<file path="src/rtl/decision_sequencer.sv">
// Sequences the test-pattern decision indicator: clears it, streams one TP per valid
// cycle, captures the parallel correctable vector and hands off the lowest correctable TP.
module decision_sequencer #(
    parameter int TP_NUMS      = 8,
    parameter int TP_IDX_WIDTH = 3
) (
    input  logic                    clk,
    input  logic                    in_ctr_Arst,
    input  logic                    in_start,
    input  logic                    in_abort,
    input  logic                    in_tp_valid,
    output logic                    out_ind_en,
    output logic                    out_ind_shEn,
    output logic                    out_ind_Srst,
    input  logic [TP_NUMS-1:0]      in_indicTP,
    output logic                    out_busy,
    output logic [TP_IDX_WIDTH-1:0] out_tp_cnt,
    output logic                    out_sel_valid,
    input  logic                    in_sel_ready,
    output logic [TP_IDX_WIDTH-1:0] out_sel_idx,
    output logic                    out_sel_fail
);

    typedef enum logic [2:0] {
        S_IDLE,
        S_CLR,
        S_COLLECT,
        S_SETTLE,
        S_DECIDE,
        S_OUT
    } state_e;

    state_e                    state_q, state_d;
    logic [TP_IDX_WIDTH-1:0]   cnt_q, cnt_d;
    logic [TP_NUMS-1:0]        r_ind_q, r_ind_d;
    logic                      fail_q, fail_d;

    // Lowest set bit wins; an all-zero vector maps to index 0.
    function automatic logic [TP_IDX_WIDTH-1:0] first_set(input logic [TP_NUMS-1:0] v);
        logic [TP_IDX_WIDTH-1:0] r;
        r = '0;
        for (int i = TP_NUMS - 1; i >= 0; i--) begin
            if (v[i]) r = TP_IDX_WIDTH'(i);
        end
        return r;
    endfunction

    always_comb begin
        state_d = state_q;
        cnt_d   = cnt_q;
        r_ind_d = r_ind_q;
        fail_d  = fail_q;
        if (in_abort) begin
            state_d = S_IDLE;
            cnt_d   = '0;
        end else begin
            case (state_q)
                S_IDLE: begin
                    if (in_start) state_d = S_CLR;
                end
                S_CLR: begin
                    cnt_d   = '0;
                    state_d = S_COLLECT;
                end
                S_COLLECT: begin
                    if (in_tp_valid) begin
                        if (cnt_q == TP_IDX_WIDTH'(TP_NUMS - 1)) begin
                            cnt_d   = '0;
                            state_d = S_SETTLE;
                        end else begin
                            cnt_d = cnt_q + 1'b1;
                        end
                    end
                end
                S_SETTLE: begin
                    state_d = S_DECIDE;
                end
                S_DECIDE: begin
                    r_ind_d = in_indicTP;
                    fail_d  = (in_indicTP == '0);
                    state_d = S_OUT;
                end
                S_OUT: begin
                    if (in_sel_ready) state_d = in_start ? S_CLR : S_IDLE;
                end
                default: state_d = S_IDLE;
            endcase
        end
    end

    always_ff @(posedge clk or posedge in_ctr_Arst) begin
        if (in_ctr_Arst) begin
            state_q <= S_IDLE;
            cnt_q   <= '0;
            r_ind_q <= '0;
            fail_q  <= 1'b0;
        end else begin
            state_q <= state_d;
            cnt_q   <= cnt_d;
            r_ind_q <= r_ind_d;
            fail_q  <= fail_d;
        end
    end

    // Indicator controls decode straight from the state register; shift follows the live valid.
    assign out_ind_Srst  = (state_q == S_CLR);
    assign out_ind_en    = (state_q == S_CLR) || (state_q == S_COLLECT);
    assign out_ind_shEn  = (state_q == S_COLLECT) && in_tp_valid;
    assign out_busy      = (state_q != S_IDLE);
    assign out_sel_valid = (state_q == S_OUT);
    assign out_tp_cnt    = cnt_q;
    assign out_sel_idx   = first_set(r_ind_q);
    assign out_sel_fail  = fail_q;

endmodule
</file>
<file path="config.mk">
export PLATFORM = ihp-sg13g2
export DESIGN_NAME = decision_sequencer
export DESIGN_NICKNAME = d
export VERILOG_FILES = /design/src/rtl/decision_sequencer.sv
export SDC_FILE = /design/constraint.sdc
export NUM_CORES = 1
export LEC_CHECK = 0
export BUFFER_PORTS_ARGS = -buffer_cell sg13g2_buf_2
export CAP_MARGIN = 20
export CORE_AREA = 24 24 87 90
export DETAILED_ROUTE_END_ITERATION = 8
export DIE_AREA = 0 0 111 114
export PLACE_DENSITY = 0.74
export SYNTH_ARGS = -nofsm -noshare
export SYNTH_HDL_FRONTEND = slang
export SYNTH_SLANG_ARGS = --single-unit
export TNS_END_PERCENT = 20
</file>
<file path="constraint.sdc">
create_clock -name clk -period 1.1 [get_ports clk]
set_input_delay 0.22 -clock clk [delete_from_list [all_inputs] [get_ports clk]]
set_output_delay 0.22 -clock clk [all_outputs]
set_load 0.02 [all_outputs]
</file>
==> results of run 1 <==
-- where the power goes --
| group | internal [mW] | total (mW) | switching (mW) |
|---|---|---|---|
| logic | 0.298 | 0.593 | 0.295 |
| clock network | 0.0924 | 0.212 | 0.119 |
| registers | 0.962 | 1.07 | 0.113 |
| total | 1.35 | 1.88 | 0.527 |
-- Yosys cell counts, drive strengths merged, types with 2 or more instances --
library cell,n,area share (%)
or2,2,1.2
nor3,4,2.4
nor2,8,3.9
and2,3,1.8
mux2,8,9.7
a221oi,3,2.9
nand3b,2,1.7
a22oi,2,1.5
nor2b,5,3.3
nand2,6,2.9
nand4,2,1.5
nand2b,3,1.8
o21ai,4,2.4
inv,6,2.2
dfrbpq,15,49
nor4,4,2.9
a21oi,2,1.6
buf,3,3.5
-- registers in the layout (all words and copies together) (netlist names) --
signal and count:
state_q 3, r_ind_q 8, out_sel_fail 1, out_tp_cnt 3
-- layer usage --
layer,track usage [%],vias up,part of all wire (%)
Metal3,6.37,10,51
Metal5,0,-,0
Metal4,0,0,0.94
Metal2,8.91,367,48
Metal1,-,384,-
-- area by class of cell --
class | instances | area, um^2
Inverter | 6 | 32.7
Clock inverter | 1 | 5.44
Fill cell | 237 | 1980
Multi-Input combinational cell | 62 | 689
Timing Repair Buffer | 33 | 308
Clock buffer | 5 | 45.4
Sequential cell | 15 | 744
-- worst paths after layout --
| kind | startpoint | end | slack, ps | cells after the start |
|---|---|---|---|---|
| setup / recovery | state_q[2] | out_ind_shEn | 40 | 4 |
| min in group asynchronous | in_ctr_Arst | state_q[0] | 420 | 2 |
| max in group asynchronous | in_ctr_Arst | r_ind_q[3] | 550 | 3 |
| setup reg to reg | state_q[2] | r_ind_q[2] | 140 | 4 |
| hold reg to reg | out_sel_fail | out_sel_fail | 300 | 2 |
| hold / removal | in_abort | out_tp_cnt[1] | 210 | 2 |
-- worst max-delay path, cell delays in order, from the launching register on --
cell and delay [ps]:
dfrbpq_2 220, buf_2 100, nand3b_1 140, nor2_2 80, buf_2 120
-- stage by stage --
stage / setup slack (ps) / total power, mW / area, um^2 / utilization (%)
floorplan: 219 / 1.43 / 1490 / -
global placement: 150 / 1.61 / 1720 / 45.2
detailed placement: 110 / 1.64 / 1720 / 45.2
CTS: -0.179 / 1.86 / 1780 / 46.8
global route: -42.9 / 2.00 / 1830 / 48.0
finish: 40.9 / 1.88 / 1830 / 48.0
-- logic make-up (layout without fill, tap and decap cells) --
| logic type | after synthesis | count (layout) | synth area share (%) |
|---|---|---|---|
| XOR/XNOR | 1 | 1 | 0.973 |
| multiplexers | 8 | 8 | 9.73 |
| AO/OA/AOI/OAI | 12 | 12 | 9.24 |
| AND/OR/NAND/NOR | 41 | 41 | 25.1 |
| buffers and inverters | 9 | 45 | 5.72 |
| flip-flops | 15 | 15 | 49.3 |
-- repair_timing --
action | CTS | global route
hold endpoints to repair | 0 | 0
gates resized for setup | 3 | 9
setup buffers | 0 | 3
endpoints found under the setup margin | 3 | 7
hold buffers | 0 | 0
pin swaps | 0 | 3
==> flow_metrics.py, run 1 <==
metrics = {
    "detailed_routing": {
        "wl_per_cell_um": 26.1,
        "wl_metal2_um": 1540,
        "drtAntennaViolNets": 0,
        "drc": 0,
        "firstDrtPassIters": 4,
        "wl_metal3_um": 1620,
        "via_per_inst": 6.24,
        "drt-total-wl_um": 3180,
        "routed-wl-metal4_um": 30,
        "drtIter0Drc": 69,
        "num_vias": 761,
    },
    "sta": {
        "fmax_ghz": 0.944,
        "setup_viol": 0,
        "fin_tns_setup_ps": 0,
        "finalCriticalPeriod_ps": 1060,
        "drv_fanout": 0,
        "drv_slew": 0,
        "rsz0062_at_grt": "true",
        "skew_ps": 4.28,
        "relSlewSlack_pct": 91.1,
        "post-route-period-util_pct": 96.3,
        "whs_ps": 209,
        "worstMarginPinSlew_ps": 223,
        "hold_viol_final": 0,
    },
    "synthesis": {
        "synth_flop_cell": "dfrbpq_1",
        "ys_warn_count": 1,
        "syn_area_um2": 1490,
        "ys_seq_area_share_pct": 49.3,
        "syn_area_per_cell_um2": 17.3,
        "yosys.cell_types.count": 25,
        "ys_seq_elements": 15,
        "syn_nets": 100,
        "synthesis.instances": 86,
    },
    "place": {
        "hpwl_um": 2550,
        "gp_congestion": 0.545,
        "port_buffers": 25,
        "dp.cells": 113,
    },
    "layout": {
        "area_growth_pct": 22.4,
        "nets": 137,
        "layout-drive-gt1-share_pct": 37.7,
        "final_cell_mix": "buf_2, dfrbpq_1, mux2_1",
        "instances_no_fill": 122,
        "final_common_cell": "buf_2",
        "antenna_cells": 0,
    },
    "worst_setup_path": {
        "path_class": "flop to output port",
        "cp.required_ps": 880,
        "cp-start-kind": "flop",
        "path_max_fanout": 6,
        "arrival_ps": 840,
        "endpoint_kind": "output port",
    },
    "global_route": {
        "grt_max_degree": 9,
        "grt_pass1_wl_um": 5080,
        "antenna_found_initial": 0,
        "overflow": 0,
        "track_usage_pct": 3.74,
        "grt_pass1_vias": 773,
    },
    "die": {
        "fp-row-count": 16,
        "die_w_um": 111,
        "core-area_um2": 3800,
        "start_util_pct": 39.2,
        "die-height_um": 114,
        "die_area_um2": 12700,
        "io_pins": 26,
        "tap_cells": 0,
    },
    "cts": {
        "cts_max_path_buffers": 2,
        "cts_root_buf": "buf_2",
        "numCtsBuffers": 5,
        "clkSlewWorstSetupHoldPaths_ps": 50,
        "h-tree-depth": 2,
        "clock_sinks": 15,
        "cts_tree": "built",
        "clock_latency_ps": 180,
    },
    "power": {
        "powerDensity_nw_per_um2": 1030,
        "p_leak_nw": 132,
        "ir_drop_v": 0.00397,
    },
    "worst_hold_path": {
        "min_path_type": "primary input to flop",
    },
    "job": {
        "drv_cap": 0,
    },
    "run_status": {
        "status": "finished clean",
    },
}
(Power assumes the default switching activity.)
==> inputs of run 2 (changes only) <==
PLACE_DENSITY = default   (was 0.74)
PLACE_DENSITY_LB_ADDON = 0.08   (was default)
==> flow_metrics.py, run 2 (same netlist as run 1, synthesis figures left out) <==
metrics = {
    "run_status": {
        "status": "finished clean",
    },
    "sta": {
        "setup_viol": 0,
        "relSlewSlack_pct": 91.1,
        "finalCriticalPeriod_ps": 1060,
        "hold_viol_final": 0,
        "fmax_ghz": 0.945,
        "worstMarginPinSlew_ps": 223,
        "rsz0062_at_grt": "true",
        "drv_slew": 0,
        "whs_ps": 212,
        "post-route-period-util_pct": 96.2,
        "fin_tns_setup_ps": 0,
        "setup_slack_ps": 41.9,
        "drv_fanout": 0,
        "skew_ps": 2.00,
    },
    "cts": {
        "clock_sinks": 15,
        "clock_latency_ps": 180,
        "cts.hold.buffers_added": 0,
        "h-tree-depth": 2,
        "cts_tree": "built",
        "numCtsBuffers": 5,
        "cts_max_path_buffers": 2,
        "cts_root_buf": "buf_2",
        "clkSlewWorstSetupHoldPaths_ps": 50,
    },
    "place": {
        "dp.cells": 115,
        "pre_cts_ws_ps": 182,
        "port_buffers": 25,
        "gp_congestion": 0.486,
        "hpwl_um": 2500,
    },
    "power": {
        "power_frac_clock_pct": 11.2,
        "p_int_mw": 1.35,
        "net-switching-power_uw": 498,
        "sw_frac_of_total_pct": 26.9,
        "p_leak_nw": 128,
        "seq_power_share_pct": 57.6,
        "p_comb_share_pct": 31.2,
        "power.total_mw": 1.85,
        "ir_drop_v": 0.00679,
        "powerDensity_nw_per_um2": 991,
    },
    "detailed_routing": {
        "firstDrtPassIters": 4,
        "wl_per_cell_um": 24.8,
        "num_vias": 726,
        "drtAntennaViolNets": 0,
        "drt-total-wl_um": 3180,
        "drc": 0,
        "via_per_inst": 5.67,
        "drtIter0Drc": 49,
    },
    "global_route": {
        "track_usage_pct": 3.73,
        "grt_pass1_wl_um": 4830,
        "grt_max_degree": 9,
        "grt_pass1_vias": 746,
        "overflow": 0,
        "antenna_found_initial": 0,
    },
    "worst_setup_path": {
        "rrSetupSlack_ps": 40,
        "endpoint_kind": "flop",
        "cp.required_ps": 1160,
        "r2r_end": "out_tp_cnt[0]",
        "path_max_fanout": 6,
        "cp-start-kind": "flop",
        "worst_r2r_startpoint": "state_q[2]",
        "path_class": "flop to flop",
        "arrival_ps": 1120,
        "rr_worst_depth": 9,
    },
    "layout": {
        "final_cell_mix": "buf_2, buf_1, dfrbpq_1",
        "largest_reg_flops": 8,
        "multiInputGateArea_um2": 679,
        "area_growth_pct": 25.1,
        "antenna_cells": 0,
        "final_common_cell": "buf_2",
        "nets": 143,
        "regMostFlops": "r_ind_q",
        "instances_no_fill": 128,
        "ff_latch_area_um2": 742,
        "layout-drive-gt1-share_pct": 31.3,
        "fillers": 238,
    },
    "die": {
        "start_util_pct": 39.2,
        "die_w_um": 111,
        "die_area_um2": 12700,
        "tap_cells": 0,
        "fp-row-count": 16,
        "die-height_um": 114,
        "core-area_um2": 3800,
        "io_pins": 26,
    },
    "worst_hold_path": {
        "hold_end": "out_tp_cnt[1]",
        "hold_path_depth": 2,
        "min_path_type": "primary input to flop",
        "hp-start": "in_abort",
    },
    "job": {
        "drv_cap": 0,
    },
}
run 2: stage by stage:
step	utilization [%]	cell area [um^2]
after floorplan	-	1490
after global placement	45.6	1730
after detailed placement	45.6	1730
after CTS	46.9	1790
after global routing	49.0	1870
final	49.0	1870
run 2: worst max path at each step:
stage / from / to / slack, ps / cells past startpoint
6_report: state_q[2] / out_tp_cnt[0] / 40 / 9
5_1_grt: state_q[2] / out_tp_cnt[0] / -40 / 9
4_1_cts: state_q[2] / out_ind_shEn / 9 / 4
3_5_place_dp: in_abort / r_ind_q[1] / 180 / 5
3_3_place_gp: in_abort / r_ind_q[1] / 180 / 5
2_1_floorplan: state_q[2] / out_tp_cnt[2] / 220 / 4
run 2: worst max-delay path: stages (launching register included):
cell      delay (ps)
dfrbpq_2         210
buf_8             80
nand3b_1         130
buf_1             90
buf_1             60
buf_1             60
buf_1             70
o21ai_1           90
a22oi_1           70
nor2_1            60
run 2: area by class of cell:
class	count	share of cell area, %
Clock buffer	5	2.43
Sequential cell	15	39.8
Inverter	6	1.75
Multi-Input combinational cell	62	36.4
Clock inverter	1	0.292
Timing Repair Buffer	39	19.4
run 2: power by group through the flow:
stage          Sequential (mW)  Combinational (mW)  Clock [mW]
3_3_place_gp              1.06               0.563           0
4_1_cts                   1.06               0.569       0.217
2_1_floorplan             1.03               0.394           0
6_report                  1.07               0.576       0.207
3_5_place_dp              1.07               0.565           0
5_1_grt                   1.09               0.642       0.246
run 2: repair_timing:
item                       4_1_cts  5_1_grt
setup buffers                    0        7
resized for setup                1        7
pin swaps                        1        2
setup endpoints to repair        1        6
run 2: routing by layer:
| metal | vias to the layer above | part of all wire (%) | global-route usage, % | wire length [um] |
|---|---|---|---|---|
| Metal5 | - | 0 | 0 | 0 |
| Metal4 | 0 | 3.6 | 0 | 113 |
| Metal3 | 16 | 41 | 5.97 | 1310 |
| Metal2 | 313 | 55 | 9.41 | 1760 |
| Metal1 | 397 | - | - | - |
==> inputs of run 3 (changes only) <==
CORE_AREA = default   (was 24 24 87 90)
CORE_MARGIN = 24   (was default)
CORE_UTILIZATION = 35   (was default)
DIE_AREA = default   (was 0 0 111 114)
==> flow_metrics.py, run 3 (same netlist as run 1, synthesis figures left out) <==
metrics = {
    "layout": {
        "final_cell_mix": "buf_2, dfrbpq_1, mux2_1",
        "antenna_cells": 0,
        "largest_reg_flops": 8,
        "final_common_cell": "buf_2",
        "final_area_um2": 1800,
        "layout-drive-gt1-share_pct": 33.1,
        "nets": 136,
        "area_growth_pct": 20.7,
        "fillers": 243,
        "regMostFlops": "r_ind_q",
    },
    "worst_setup_path": {
        "arrival_ps": 830,
        "cp-start-kind": "flop",
        "slowest_stage": "dfrbpq_2",
        "cp_cell_sequence": "nor2b_1 -> o21ai_1 -> a221oi_1 -> buf_2",
        "path_class": "flop to output port",
        "path_max_fanout": 4,
        "rr_worst_depth": 4,
        "crit_path_end": "out_sel_idx[0]",
        "worst_r2r_startpoint": "state_q[2]",
        "endpoint_kind": "output port",
        "r2r_end": "r_ind_q[1]",
        "cp.required_ps": 880,
        "rrSetupSlack_ps": 190,
        "cp-startpoint": "r_ind_q[7]",
        "critPathMaxStageDelay_ps": 210,
    },
    "cts": {
        "cts.hold.buffers_added": 0,
        "numCtsBuffers": 5,
        "h-tree-depth": 2,
        "clock_sinks": 15,
        "postCtsSetupBuffers": 0,
        "clock_latency_ps": 180,
        "cts_tree": "built",
        "cts_root_buf": "buf_2",
        "cts_max_path_buffers": 2,
        "clkSlewWorstSetupHoldPaths_ps": 50,
    },
    "detailed_routing": {
        "drtIter0Drc": 32,
        "routed-wl-metal4_um": 33,
        "drc": 0,
        "wl_metal2_um": 1600,
        "via_per_inst": 5.74,
        "drtAntennaViolNets": 0,
        "num_vias": 695,
        "firstDrtPassIters": 4,
        "drt-total-wl_um": 3050,
        "wl_per_cell_um": 25.2,
        "wl_metal3_um": 1410,
    },
    "sta": {
        "worstMarginPinSlew_ps": 224,
        "whs_ps": 214,
        "finalCriticalPeriod_ps": 1050,
        "fmax_ghz": 0.955,
        "setup_viol": 0,
        "rsz0062_at_grt": "true",
        "drv_fanout": 0,
        "skew_ps": 3.17,
        "hold_viol_final": 0,
        "drv_slew": 0,
        "relSlewSlack_pct": 91.1,
        "post-route-period-util_pct": 95.2,
        "fin_tns_setup_ps": 0,
    },
    "place": {
        "place_area_um2": 1730,
        "hpwl_um": 2490,
        "gp_congestion": 0.466,
        "port_buffers": 25,
    },
    "die": {
        "fp-row-count": 16,
        "tap_cells": 0,
        "start_util_pct": 37.8,
        "io_pins": 26,
        "core-area_um2": 3950,
        "die_w_um": 113,
        "die_area_um2": 12800,
        "die-height_um": 113,
    },
    "global_route": {
        "grt_pass1_vias": 737,
        "overflow": 0,
        "grt_max_degree": 9,
        "track_usage_pct": 3.52,
        "antenna_found_initial": 0,
        "grt_pass1_wl_um": 4620,
    },
    "run_status": {
        "status": "finished clean",
    },
    "power": {
        "powerDensity_nw_per_um2": 1020,
        "ir_drop_v": 0.00534,
        "p_leak_nw": 142,
        "power.total_mw": 1.84,
    },
    "job": {
        "drv_cap": 0,
    },
    "worst_hold_path": {
        "min_path_type": "primary input to flop",
    },
}
## run 3: cell types whose count changed in the layout (fill, tap and decap cells not counted), sizes merged
cell	previous run	this run
buf	44	37
## run 3: area by class of cell
| class | count | area [um^2] | share of cell area (%) |
|---|---|---|---|
| timing repair buffer | 32 | 296 | 16.4 |
| clock buffer | 5 | 45.4 | 2.52 |
| clock inverter | 1 | 5.44 | 0.302 |
| inverter | 6 | 32.7 | 1.81 |
| sequential | 15 | 742 | 41.2 |
| multi-input combinational | 62 | 679 | 37.7 |
## run 3: through the flow
| step | worst slack (ps) | std cells | util (%) |
|---|---|---|---|
| after floorplan | 219 | 86 | - |
| after global placement | 190 | 115 | 43.9 |
| after detailed placement | 161 | 115 | 43.9 |
| after CTS | 14.7 | 121 | 45.2 |
| after global routing | -28.6 | 121 | 45.6 |
| final | 53.1 | 121 | 45.6 |
## run 3: worst min-delay path by stage
stage	startpoint	to	slack, ps	cells after the start
floorplan	in_abort	out_tp_cnt[1]	270	1
global placement	out_sel_fail	out_sel_fail	280	2
detailed placement	out_sel_fail	out_sel_fail	280	2
CTS	in_abort	out_tp_cnt[1]	210	2
global route	in_abort	out_tp_cnt[1]	210	2
finish	in_abort	out_tp_cnt[1]	210	2
## run 3: repair_timing
item	4_1_cts	5_1_grt
pin swaps	0	0
gates resized for setup	1	6
gates cloned	0	0
setup endpoints to repair	1	6
## run 3: layer usage
layer	global-route usage, %	up-vias	part of all wire, %
Metal4	0	0	1.1
Metal1	-	382	-
Metal2	8.33	303	53
Metal3	6.00	10	46
Metal5	0	-	0
## run 3: power breakdown
part	switching, mW	internal, mW
Clock	0.121	0.0924
Sequential	0.104	0.961
Combinational	0.278	0.285
## run 3: worst max-delay path, delay by kind of cell, from the launching register on
family / cells / cell delay [ps]
DFF: 1 / 210
AOI/OAI and AO/OA: 2 / 200
buffers and inverters: 1 / 130
and+or+nand+nor: 1 / 110
